File: config.mk
export PLATFORM = asap7
export DESIGN_NAME = rx_block_sync
export DESIGN_NICKNAME = d
export VERILOG_FILES = /design/src/rtl/rx_block_sync.sv
export SDC_FILE = /design/constraint.sdc
export NUM_CORES = 1
export LEC_CHECK = 0
export ABC_AREA = 1
export ABC_CLOCK_PERIOD_IN_PS = 310
export BUFFER_PORTS_ARGS = -buffer_cell BUFx2_ASAP7_75t_R
export CAP_MARGIN = 20
export CORE_MARGIN = 0.75
export CORE_UTILIZATION = 56
export CORNER = BC
export CTS_CLUSTER_DIAMETER = 8
export DETAILED_ROUTE_END_ITERATION = 10
export PLACE_DENSITY = 0.79
export SYNTH_ARGS = -nofsm -noshare
export SYNTH_HDL_FRONTEND = slang
export SYNTH_SLANG_ARGS = --single-unit
File: constraint.sdc
# times in ps, capacitances in fF
create_clock -name i_clk -period 310 [get_ports i_clk]
set_input_delay 62 -clock i_clk [delete_from_list [all_inputs] [get_ports i_clk]]
set_output_delay 62 -clock i_clk [all_outputs]
set_load 1 [all_outputs]
File: src/rtl/rx_block_sync.sv
// RX gearbox / block aligner: packs DATA_WIDTH-bit SERDES words into 66-bit blocks (2-bit header + 64-bit payload).
// Define RX_BLOCK_SYNC_SLIP_CNT_EN to add the saturating o_slip_count output.
module rx_block_sync #(
   parameter int DATA_WIDTH    = 32,
   parameter int HDR_WIDTH     = 2,
   parameter int PAYLOAD_WIDTH = 64
) (
   input  logic                     i_clk,
   input  logic                     i_reset_n,
   input  logic [DATA_WIDTH-1:0]    i_data,
   input  logic                     i_data_valid,
   input  logic                     i_slip,
   output logic [HDR_WIDTH-1:0]     o_hdr,
   output logic [PAYLOAD_WIDTH-1:0] o_data,
   output logic                     o_hdr_valid
`ifdef RX_BLOCK_SYNC_SLIP_CNT_EN
   ,
   output logic [15:0]              o_slip_count
`endif
);

   localparam int BLK   = HDR_WIDTH + PAYLOAD_WIDTH;
   localparam int BUF_W = BLK + 2 * DATA_WIDTH;
   localparam int CNT_W = $clog2(BUF_W) + 1;

   logic [BUF_W-1:0] bit_buf_q, bit_buf_d, shifted, appended;
   logic [CNT_W-1:0] cnt_q, cnt_d, need, base;
   logic [BLK-1:0]   win;
   logic             slip_pending_q, slip_pending_d;
   logic             emit, slip_set;

   always_comb begin
      need           = CNT_W'(BLK) + {{(CNT_W-1){1'b0}}, slip_pending_q};
      emit           = (cnt_q >= need);
      slip_set       = i_slip & ~slip_pending_q;
      // A pending slip discards buf[0], so the block window starts one bit higher.
      win            = slip_pending_q ? bit_buf_q[BLK:1] : bit_buf_q[BLK-1:0];
      shifted        = emit ? (bit_buf_q >> need) : bit_buf_q;
      base           = emit ? (cnt_q - need) : cnt_q;
      appended       = BUF_W'(i_data) << base;
      bit_buf_d      = shifted;
      cnt_d          = base;
      if (i_data_valid) begin
         // Bits at and above cnt are always zero, so an OR merges the new word.
         bit_buf_d = shifted | appended;
         cnt_d     = base + CNT_W'(DATA_WIDTH);
      end
      slip_pending_d = slip_set | (slip_pending_q & ~emit);
   end

   always_ff @(posedge i_clk or negedge i_reset_n) begin
      if (!i_reset_n) begin
         bit_buf_q      <= '0;
         cnt_q          <= '0;
         slip_pending_q <= 1'b0;
         o_hdr          <= '0;
         o_data         <= '0;
         o_hdr_valid    <= 1'b0;
      end else begin
         bit_buf_q      <= bit_buf_d;
         cnt_q          <= cnt_d;
         slip_pending_q <= slip_pending_d;
         o_hdr_valid    <= emit;
         if (emit) begin
            o_hdr  <= win[HDR_WIDTH-1:0];
            o_data <= win[BLK-1:HDR_WIDTH];
         end
      end
   end

`ifdef RX_BLOCK_SYNC_SLIP_CNT_EN
   always_ff @(posedge i_clk or negedge i_reset_n) begin
      if (!i_reset_n) begin
         o_slip_count <= '0;
      end else if (slip_set && (o_slip_count != '1)) begin
         o_slip_count <= o_slip_count + 16'd1;
      end
   end
`endif

endmodule

## Word-level counts from Yosys, hierarchy flattened

Cells that the tools add are included.

- Output and inout port bits: 67
- Input bits: 36
- Register bits after elaboration: 207
- Word-level logic and storage cells: 23

- $lt $le $gt $ge: 1
- Add/subtract/negate cells: 3
- Bitwise gates (word level): 6
- Shifts and indexed selects: 2
- Mux-type cells: 5

Operators with widths:

| kind | count |
|---|---|
| two-way mux 130 bit | 2 |
| bitwise OR 130 bit | 1 |
| << shifter 32 x 9 -> 130 bit | 1 |
| >> shifter 130 x 8 -> 130 bit | 1 |
| two-way mux 66 bit | 1 |
| two-way mux 9 bit | 2 |
| adder 9 x 6 -> 9 bit (second input constant) | 1 |
| greater-or-equal comparator 9 x 8 -> 1 bit | 1 |
| subtractor 9 x 8 -> 9 bit | 1 |
| adder 7 x 1 -> 8 bit (first input constant) | 1 |
| AND 1 bit | 2 |
| NOT 1 bit | 2 |
| bitwise OR 1 bit | 1 |

## Logic depth before layout (Yosys ltp)

Gate-level depths: netlist of the first run.

- Depth in word-level cells: 6
- Mapped depth: 15
- Mapped depth without buffers: 14

## Worst setup path after synthesis of the first run

Ideal clock, no wire load.

- Kind: reg2reg
- Start point: register cnt_q[2]
- End point: register bit_buf_q[97]
- Path buffers: 2
- Setup time: 15.4 ps
- Path slack: 7.7 ps
- Required time: 294.6 ps
- Data arrival time: 286.9 ps
- Clock period less this slack: 302.3 ps
- Stages on the path, launching flop included: 16
- Path through: DFFASRHQNx1 -> NAND2x1 -> NOR2x1 -> AOI21x1 -> NOR2x2 -> NAND2x1 -> OAI21x1 -> BUFx3 -> BUFx4f -> AOI21x1 -> OAI21x1 -> AOI21x1 -> OAI21x1 -> NAND2x1 -> AOI21x1 -> OAI21x1

- Longest elaborated chain between the ends: 5
- Elaborated cells between the ends (all ways): 7
- Those cells by class: add/sub (1); order compare (1); shift (1); mux (3); bitwise (1)

RTL lines:

| element | line | text |
|---|---|---|
| start, declared | 27 | `logic [CNT_W-1:0] cnt_q, cnt_d, need, base;` |
| start signal, assigned | 61 | `cnt_q <= cnt_d;` |
| subtractor 9 x 8 -> 9 bit / greater-or-equal comparator 9 x 8 -> 1 bit (equally long branches) | 39, 34 |  |
| two-way mux 9 bit | 39 | `base = emit ? (cnt_q - need) : cnt_q;` |
| << shifter 32 x 9 -> 130 bit | 40 | `appended = BUF_W'(i_data) << base;` |
| bitwise OR 130 bit | 45 | `bit_buf_d = shifted \| appended;` |
| two-way mux 130 bit (*) | 43 | `if (i_data_valid) begin` |
| via bit_buf_d[97] | 26 | `logic [BUF_W-1:0] bit_buf_q, bit_buf_d, shifted, appended;` |
| end signal, assigned | 60 | `bit_buf_q <= bit_buf_d;` |
| end, declared | 26 |  |

Mark *: on every way through the listed nets, which the timed path passes. The rest lies on a longest branch.
A chain may end at the register's enable or synchronous reset.

## Worst setup path after layout of the first run

- Start point: register cnt_q[2]
- End point: register bit_buf_q[57]

The elaborated chain is that of the path after synthesis.

==> flow_metrics.tcl, run 1 <==
set metrics [dict create \
    cts_sinks 207 \
    ys_seq_area_share_pct 35.3 \
    die_area_um2 458 \
    grt_pass1_vias 14600 \
    outcome "finished with violations" \
    path_clk_slew_ps 12 \
    place.gp.congestion 0.681 \
    fin_nets 2090 \
    die_h_um 21.4 \
    die-width_um 21.4 \
    synth_top_area_cell "DFFASRHQNx1" \
    routedWlPerCell_um 2.37 \
    clock-root-buffer "BUFx4" \
    synth_area_um2 222 \
    cts_tree "built" \
    diodes 0 \
    finalMaxSlewViolations 0 \
    setup_viol 55 \
    setup.worst_path.end_class "register" \
    max_stage_delay_ps 48 \
    drcViolationCount 0 \
    ys_ff_latch 207 \
    worstSetupPathType "register to register" \
    fillCellCount 2109 \
    cp.arrival_ps 375 \
    synth.top_cell.area_share_pct 35.3 \
    numPortBuffers 102 \
    period_minus_slack_ps 318 \
    path_buf_inv 3 \
    final_area_um2 253 \
    crit_chain "NAND2x1 -> NOR2x1 -> AOI21x1 -> NOR2x2 -> BUFx3 -> BUFx6f -> BUFx8 -> AO21x1 -> OAI21x1" \
    fin_crit_sh_pct 103 \
    crit_path_top_delay_cell "BUFx8" \
    crit_fanout 85 \
    yosysWarningCount 1 \
    via_per_inst 7.71 \
    synth_common_cells "283 x NAND2x1, 275 x OAI21x1, 211 x INVx1" \
    totalWireLength_um 5250 \
    coreArea_um2 392 \
    violations "setup timing" \
    drtPass1Iterations 4 \
    grt_setup_unrepaired "yes" \
    drtIter0Drc 535 \
    grt_usage_pct 13.5 \
    drive_above_1_share_pct 20.7 \
    drv_cap 0 \
    yosys-top-cells-area "DFFASRHQNx1 35%, OAI21x1 14%, NAND2x1 11%" \
    place_hpwl_um 3940 \
    cp-start-kind "register" \
    start_util_pct 56.7 \
    hold_viol 0 \
    ios 103 \
    grt_start_max_net_pins 138 \
    dp_worst_setup_slack_ps 0.822 \
    clockBufferDepth 3 \
    skew_ps 5.84 \
    async_reset_ff_share_pct 100 \
    grt_pass1_wl_um 7930 \
    syn_inst 1737 \
    fmaxAchievable_mhz 3140 \
    row_count 73 \
    ys.flop_type "DFFASRHQNx1" \
    reg2reg_slack_ps -8 \
    clkLatencyLatePin_ps 74 \
    syn_area_per_cell_um2 0.128 \
    dr_total_vias 17100 \
    fin_ws_ps -8.21 \
    yosys.cell_types.count 32 \
    area_delta_synth_final_pct 13.8 \
    required_ps 367 \
    cts_buffers 25 \
    tightest_slew_ps 195 \
    placed_area_um2 241 \
    ant_nets 0 \
    synth.most_common_cell "NAND2x1" \
    htree_levels 1 \
    slew_headroom_pct 39.1 \
    hold_class "primary input to async pin" \
    crit_family "buffers and inverters" \
    grt-ovfl-total 0 \
]
## routing by layer
layer  global-route usage (%)  wire length [µm]
M7                          0                 0
M6                          0                 0
M5                       3.03               171
M4                       2.73               641
M3                       26.6              2620
M2                       33.8              1820
## cells by family (layout without fill, tap and decap cells)
logic type | Yosys count | after routing | share of synthesized area, %
buffers and inverters | 345 | 468 | 8.90
XOR/XNOR | 10 | 10 | 0.722
flip-flops | 207 | 207 | 35.3
other | 1 | 207 | 0.0197
AND/OR/NAND/NOR | 403 | 403 | 16.2
AO/OA/AOI/OAI | 771 | 771 | 38.8
## final timing paths
| check | from | to | cells past startpoint |
|---|---|---|---|
| setup reg to reg | cnt_q[2]$_DFF_PN0_ | bit_buf_q[57]$_DFF_PN0_ | 9 |
| setup / recovery | cnt_q[2]$_DFF_PN0_ | bit_buf_q[57]$_DFF_PN0_ | 9 |
| min in group i_clk | i_data_valid | cnt_q[6]$_DFF_PN0_ | 3 |
| hold reg to reg | bit_buf_q[127]$_DFF_PN0_ | bit_buf_q[127]$_DFF_PN0_ | 1 |
| hold / removal | i_reset_n | o_data[49]$_DFFE_PN0P_ | 2 |
| max in group asynchronous | i_reset_n | cnt_q[4]$_DFF_PN0_ | 3 |
## area by class of cell
type | instances | area, µm² | area share [%]
Tap cell | 146 | 4.26 | 1.69
Multi-Input combinational cell | 1184 | 124 | 49.1
Clock buffer | 38 | 5.63 | 2.23
Timing Repair Buffer | 218 | 21.7 | 8.57
Tie cell | 207 | 9.05 | 3.58
Inverter | 211 | 9.33 | 3.69
Sequential cell | 207 | 78.5 | 31.1
Clock inverter | 1 | 0.0875 | 0.0346
## cell usage in the layout, fill, tap and decap left out, types with 27 or more instances in the layout
master | Yosys | routed
AO21x1 | 140 | 138
AOI21x1 | 209 | 209
BUFx2 | 111 | 111
BUFx3 | 7 | 62
BUFx6f | 1 | 40
BUFx8 | 0 | 27
DFFASRHQNx1 | 207 | 207
INVx1 | 211 | 205
NAND2x1 | 283 | 282
NOR2x1 | 62 | 62
OA211x2 | 127 | 127
OAI21x1 | 275 | 275
TIEHIx1 | 1 | 207
## per-stage QoR
step	std cells	utilization (%)	setup TNS [ps]	hold slack [ps]
4_1_cts	2179	63.2	0	6.73
3_5_place_dp	2139	61.6	0	42.7
2_1_floorplan	1943	-	0	38.9
6_report	2212	64.5	-146	6.02
3_3_place_gp	2139	61.6	0	42.1
5_1_grt	2212	64.5	-725	3.94
## state kept, by name, indices dropped and copies added (netlist names)
signal and flops:
o_data 64, slip_pending_q 1, cnt_q 9, o_hdr_valid 1, o_hdr 2, bit_buf_q 130
## what timing repair did
item | CTS | global route
hold buffers | 1 | 0
cloned | 0 | 10
gates resized for setup | 2 | 49
pin swaps | 3 | 137
setup endpoints to repair | 6 | 145
setup buffers | 0 | 22
endpoints found under the hold margin | 11 | 0
Power of run 1 is left out: the tool's default activity adds up to more than one toggle a clock period on the data nets, which glitch-free logic cannot reach.
==> run 2, diff against run 1 <==
Settings changed: SKIP_LAST_GASP set to 1, TNS_END_PERCENT set to 10.
==> run 2 against run 1 <==
The flow still finishes with violations (setup timing). Core utilization decreased by 0.42 points. Sequential share of layout area is 0.21 points higher. First-iteration DRC count down 12%. Via count is 0.18% lower. Final cell count shrank 0.36%. Global-route usage about the same. Fmax grew 0.44%. Final area shrank 0.66%. Non-clock buffer count fell by 8. Critical path type unchanged. Largest cell class unchanged. Highest routed layer is now M6.
==> flow_metrics.tcl, run 2 (synthesis gave the netlist of run 1 again) <==
set metrics [dict create \
    coreArea_um2 392 \
    via_per_inst 7.73 \
    fillCellCount 2119 \
    die_h_um 21.4 \
    dp_worst_setup_slack_ps 0.822 \
    m3_length_um 2590 \
    grt_usage_pct 13.5 \
    largest_register_ffs 130 \
    setup.worst_path.end_class "register" \
    grt_pass1_vias 14600 \
    place.gp.congestion 0.681 \
    grt_pass1_wl_um 7930 \
    start_util_pct 56.7 \
    htree_levels 1 \
    row_count 73 \
    fin_nets 2082 \
    drive_above_1_share_pct 20.1 \
    setup_viol 74 \
    outcome "finished with violations" \
    finalMaxSlewViolations 0 \
    crit_fanout 85 \
    violations "setup timing" \
    place_hpwl_um 3940 \
    clock-root-buffer "BUFx4" \
    drcViolationCount 0 \
    drv_cap 0 \
    period_minus_slack_ps 317 \
    crit_path_start "cnt_q[2]$_DFF_PN0_" \
    cp.arrival_ps 374 \
    path_clk_slew_ps 12 \
    area_delta_synth_final_pct 13.0 \
    wl_m2_um 1820 \
    worstSetupPathType "register to register" \
    r2r-end "bit_buf_q[57]$_DFF_PN0_" \
    ios 103 \
    fmaxAchievable_mhz 3160 \
    die-width_um 21.4 \
    layout_commonest_cell "NAND2x1" \
    crit_path_end "bit_buf_q[57]$_DFF_PN0_" \
    dr_wl_m4_um 630 \
    r2r-start "cnt_q[2]$_DFF_PN0_" \
    top_regs "bit_buf_q: 130 flops, o_data: 64 flops, cnt_q: 9 flops" \
    mostFrequentLayoutCells "281 x NAND2x1, 275 x OAI21x1, 209 x AOI21x1" \
    die_area_um2 458 \
    hold_viol 0 \
    cts_buffers 25 \
    dr_total_vias 17000 \
    drtPass1Iterations 4 \
    clockBufferDepth 3 \
    totalWireLength_um 5210 \
    reg2reg_slack_ps -7 \
    clkLatencyLatePin_ps 73 \
    tightest_slew_ps 177 \
    cts_sinks 207 \
    slew_headroom_pct 44.5 \
    ant_nets 0 \
    grt_start_max_net_pins 138 \
    grt-ovfl-total 0 \
    cts_tree "built" \
    skew_ps 5.44 \
    fin_crit_sh_pct 102 \
    hold_class "primary input to async pin" \
    diodes 0 \
    reg2reg_depth 9 \
    drtIter0Drc 469 \
    fin_ws_ps -6.81 \
    grt_setup_unrepaired "yes" \
    required_ps 367 \
    cp-start-kind "register" \
    routedWlPerCell_um 2.37 \
    numPortBuffers 102 \
    regMostFlops "bit_buf_q" \
]
[run 2: cell count changes in the layout (fill, tap and decap cells not counted), moves of 3 or more]
cell,before,now
BUFx6f,40,34
AND3x1,21,24
AND3x2,3,0
BUFx12f,4,1
[run 2: metal layers]
| layer | global-route usage [%] | up-vias | share of wire, % |
|---|---|---|---|
| M2 | 33.8 | 9329 | 35 |
| M3 | 26.6 | 1280 | 50 |
| M1 | - | 6250 | - |
| M6 | 0 | 0 | 0.058 |
| M5 | 3.01 | 4 | 3.2 |
| M4 | 2.73 | 165 | 12 |
| M7 | 0 | - | 0 |
[run 2: critical path, stage by stage, from the launching register on]
cell         delay (ps)
DFFASRHQNx1          45
NAND2x1              17
NOR2x1               16
AOI21x1              25
NOR2x2               18
BUFx3                18
BUFx6f               17
BUFx8                49
AO21x1               33
OAI21x1               6
[run 2: cell type report]
class / count / area, µm² / share of cell area [%]
Clock inverter: 1 / 0.0875 / 0.0349
Timing Repair Buffer: 210 / 20.1 / 8.02
Tap cell: 146 / 4.26 / 1.70
Multi-Input combinational cell: 1184 / 124 / 49.4
Tie cell: 207 / 9.05 / 3.61
Inverter: 211 / 9.29 / 3.70
Sequential cell: 207 / 78.5 / 31.3
Clock buffer: 38 / 5.63 / 2.24
[run 2: worst min path at each step]
stage / slack, ps / end / cells past startpoint / start
finish: 7 / o_data[46]$_DFFE_PN0P_ / 2 / i_reset_n
floorplan: 39 / bit_buf_q[127]$_DFF_PN0_ / 1 / bit_buf_q[127]$_DFF_PN0_
CTS: 7 / o_data[49]$_DFFE_PN0P_ / 2 / i_reset_n
detailed placement: 43 / bit_buf_q[127]$_DFF_PN0_ / 1 / bit_buf_q[127]$_DFF_PN0_
global route: 4 / o_data[45]$_DFFE_PN0P_ / 2 / i_reset_n
global placement: 42 / bit_buf_q[127]$_DFF_PN0_ / 1 / bit_buf_q[127]$_DFF_PN0_
[run 2: metrics by stage]
step                      setup TNS [ps]  cell area (µm²)  std cells  hold slack [ps]  util, %
final                               -194              251       2204             6.84     64.1
after global routing                -862              251       2204             3.94     64.1
after CTS                          -3.99              247       2179             6.73     63.1
after detailed placement               0              241       2139             42.7     61.6
after global placement                 0              241       2139             42.1     61.6
after floorplan                        0              231       1943             38.9        -
[run 2: repair_timing]
item,in CTS,in global routing
setup buffers,0,18
cloned,0,6
hold buffers,1,0
pin swaps,1,98
setup endpoints to repair,6,148
gates resized for setup,1,21
hold endpoints to repair,11,0
Power of run 2 is left out for the same reason.
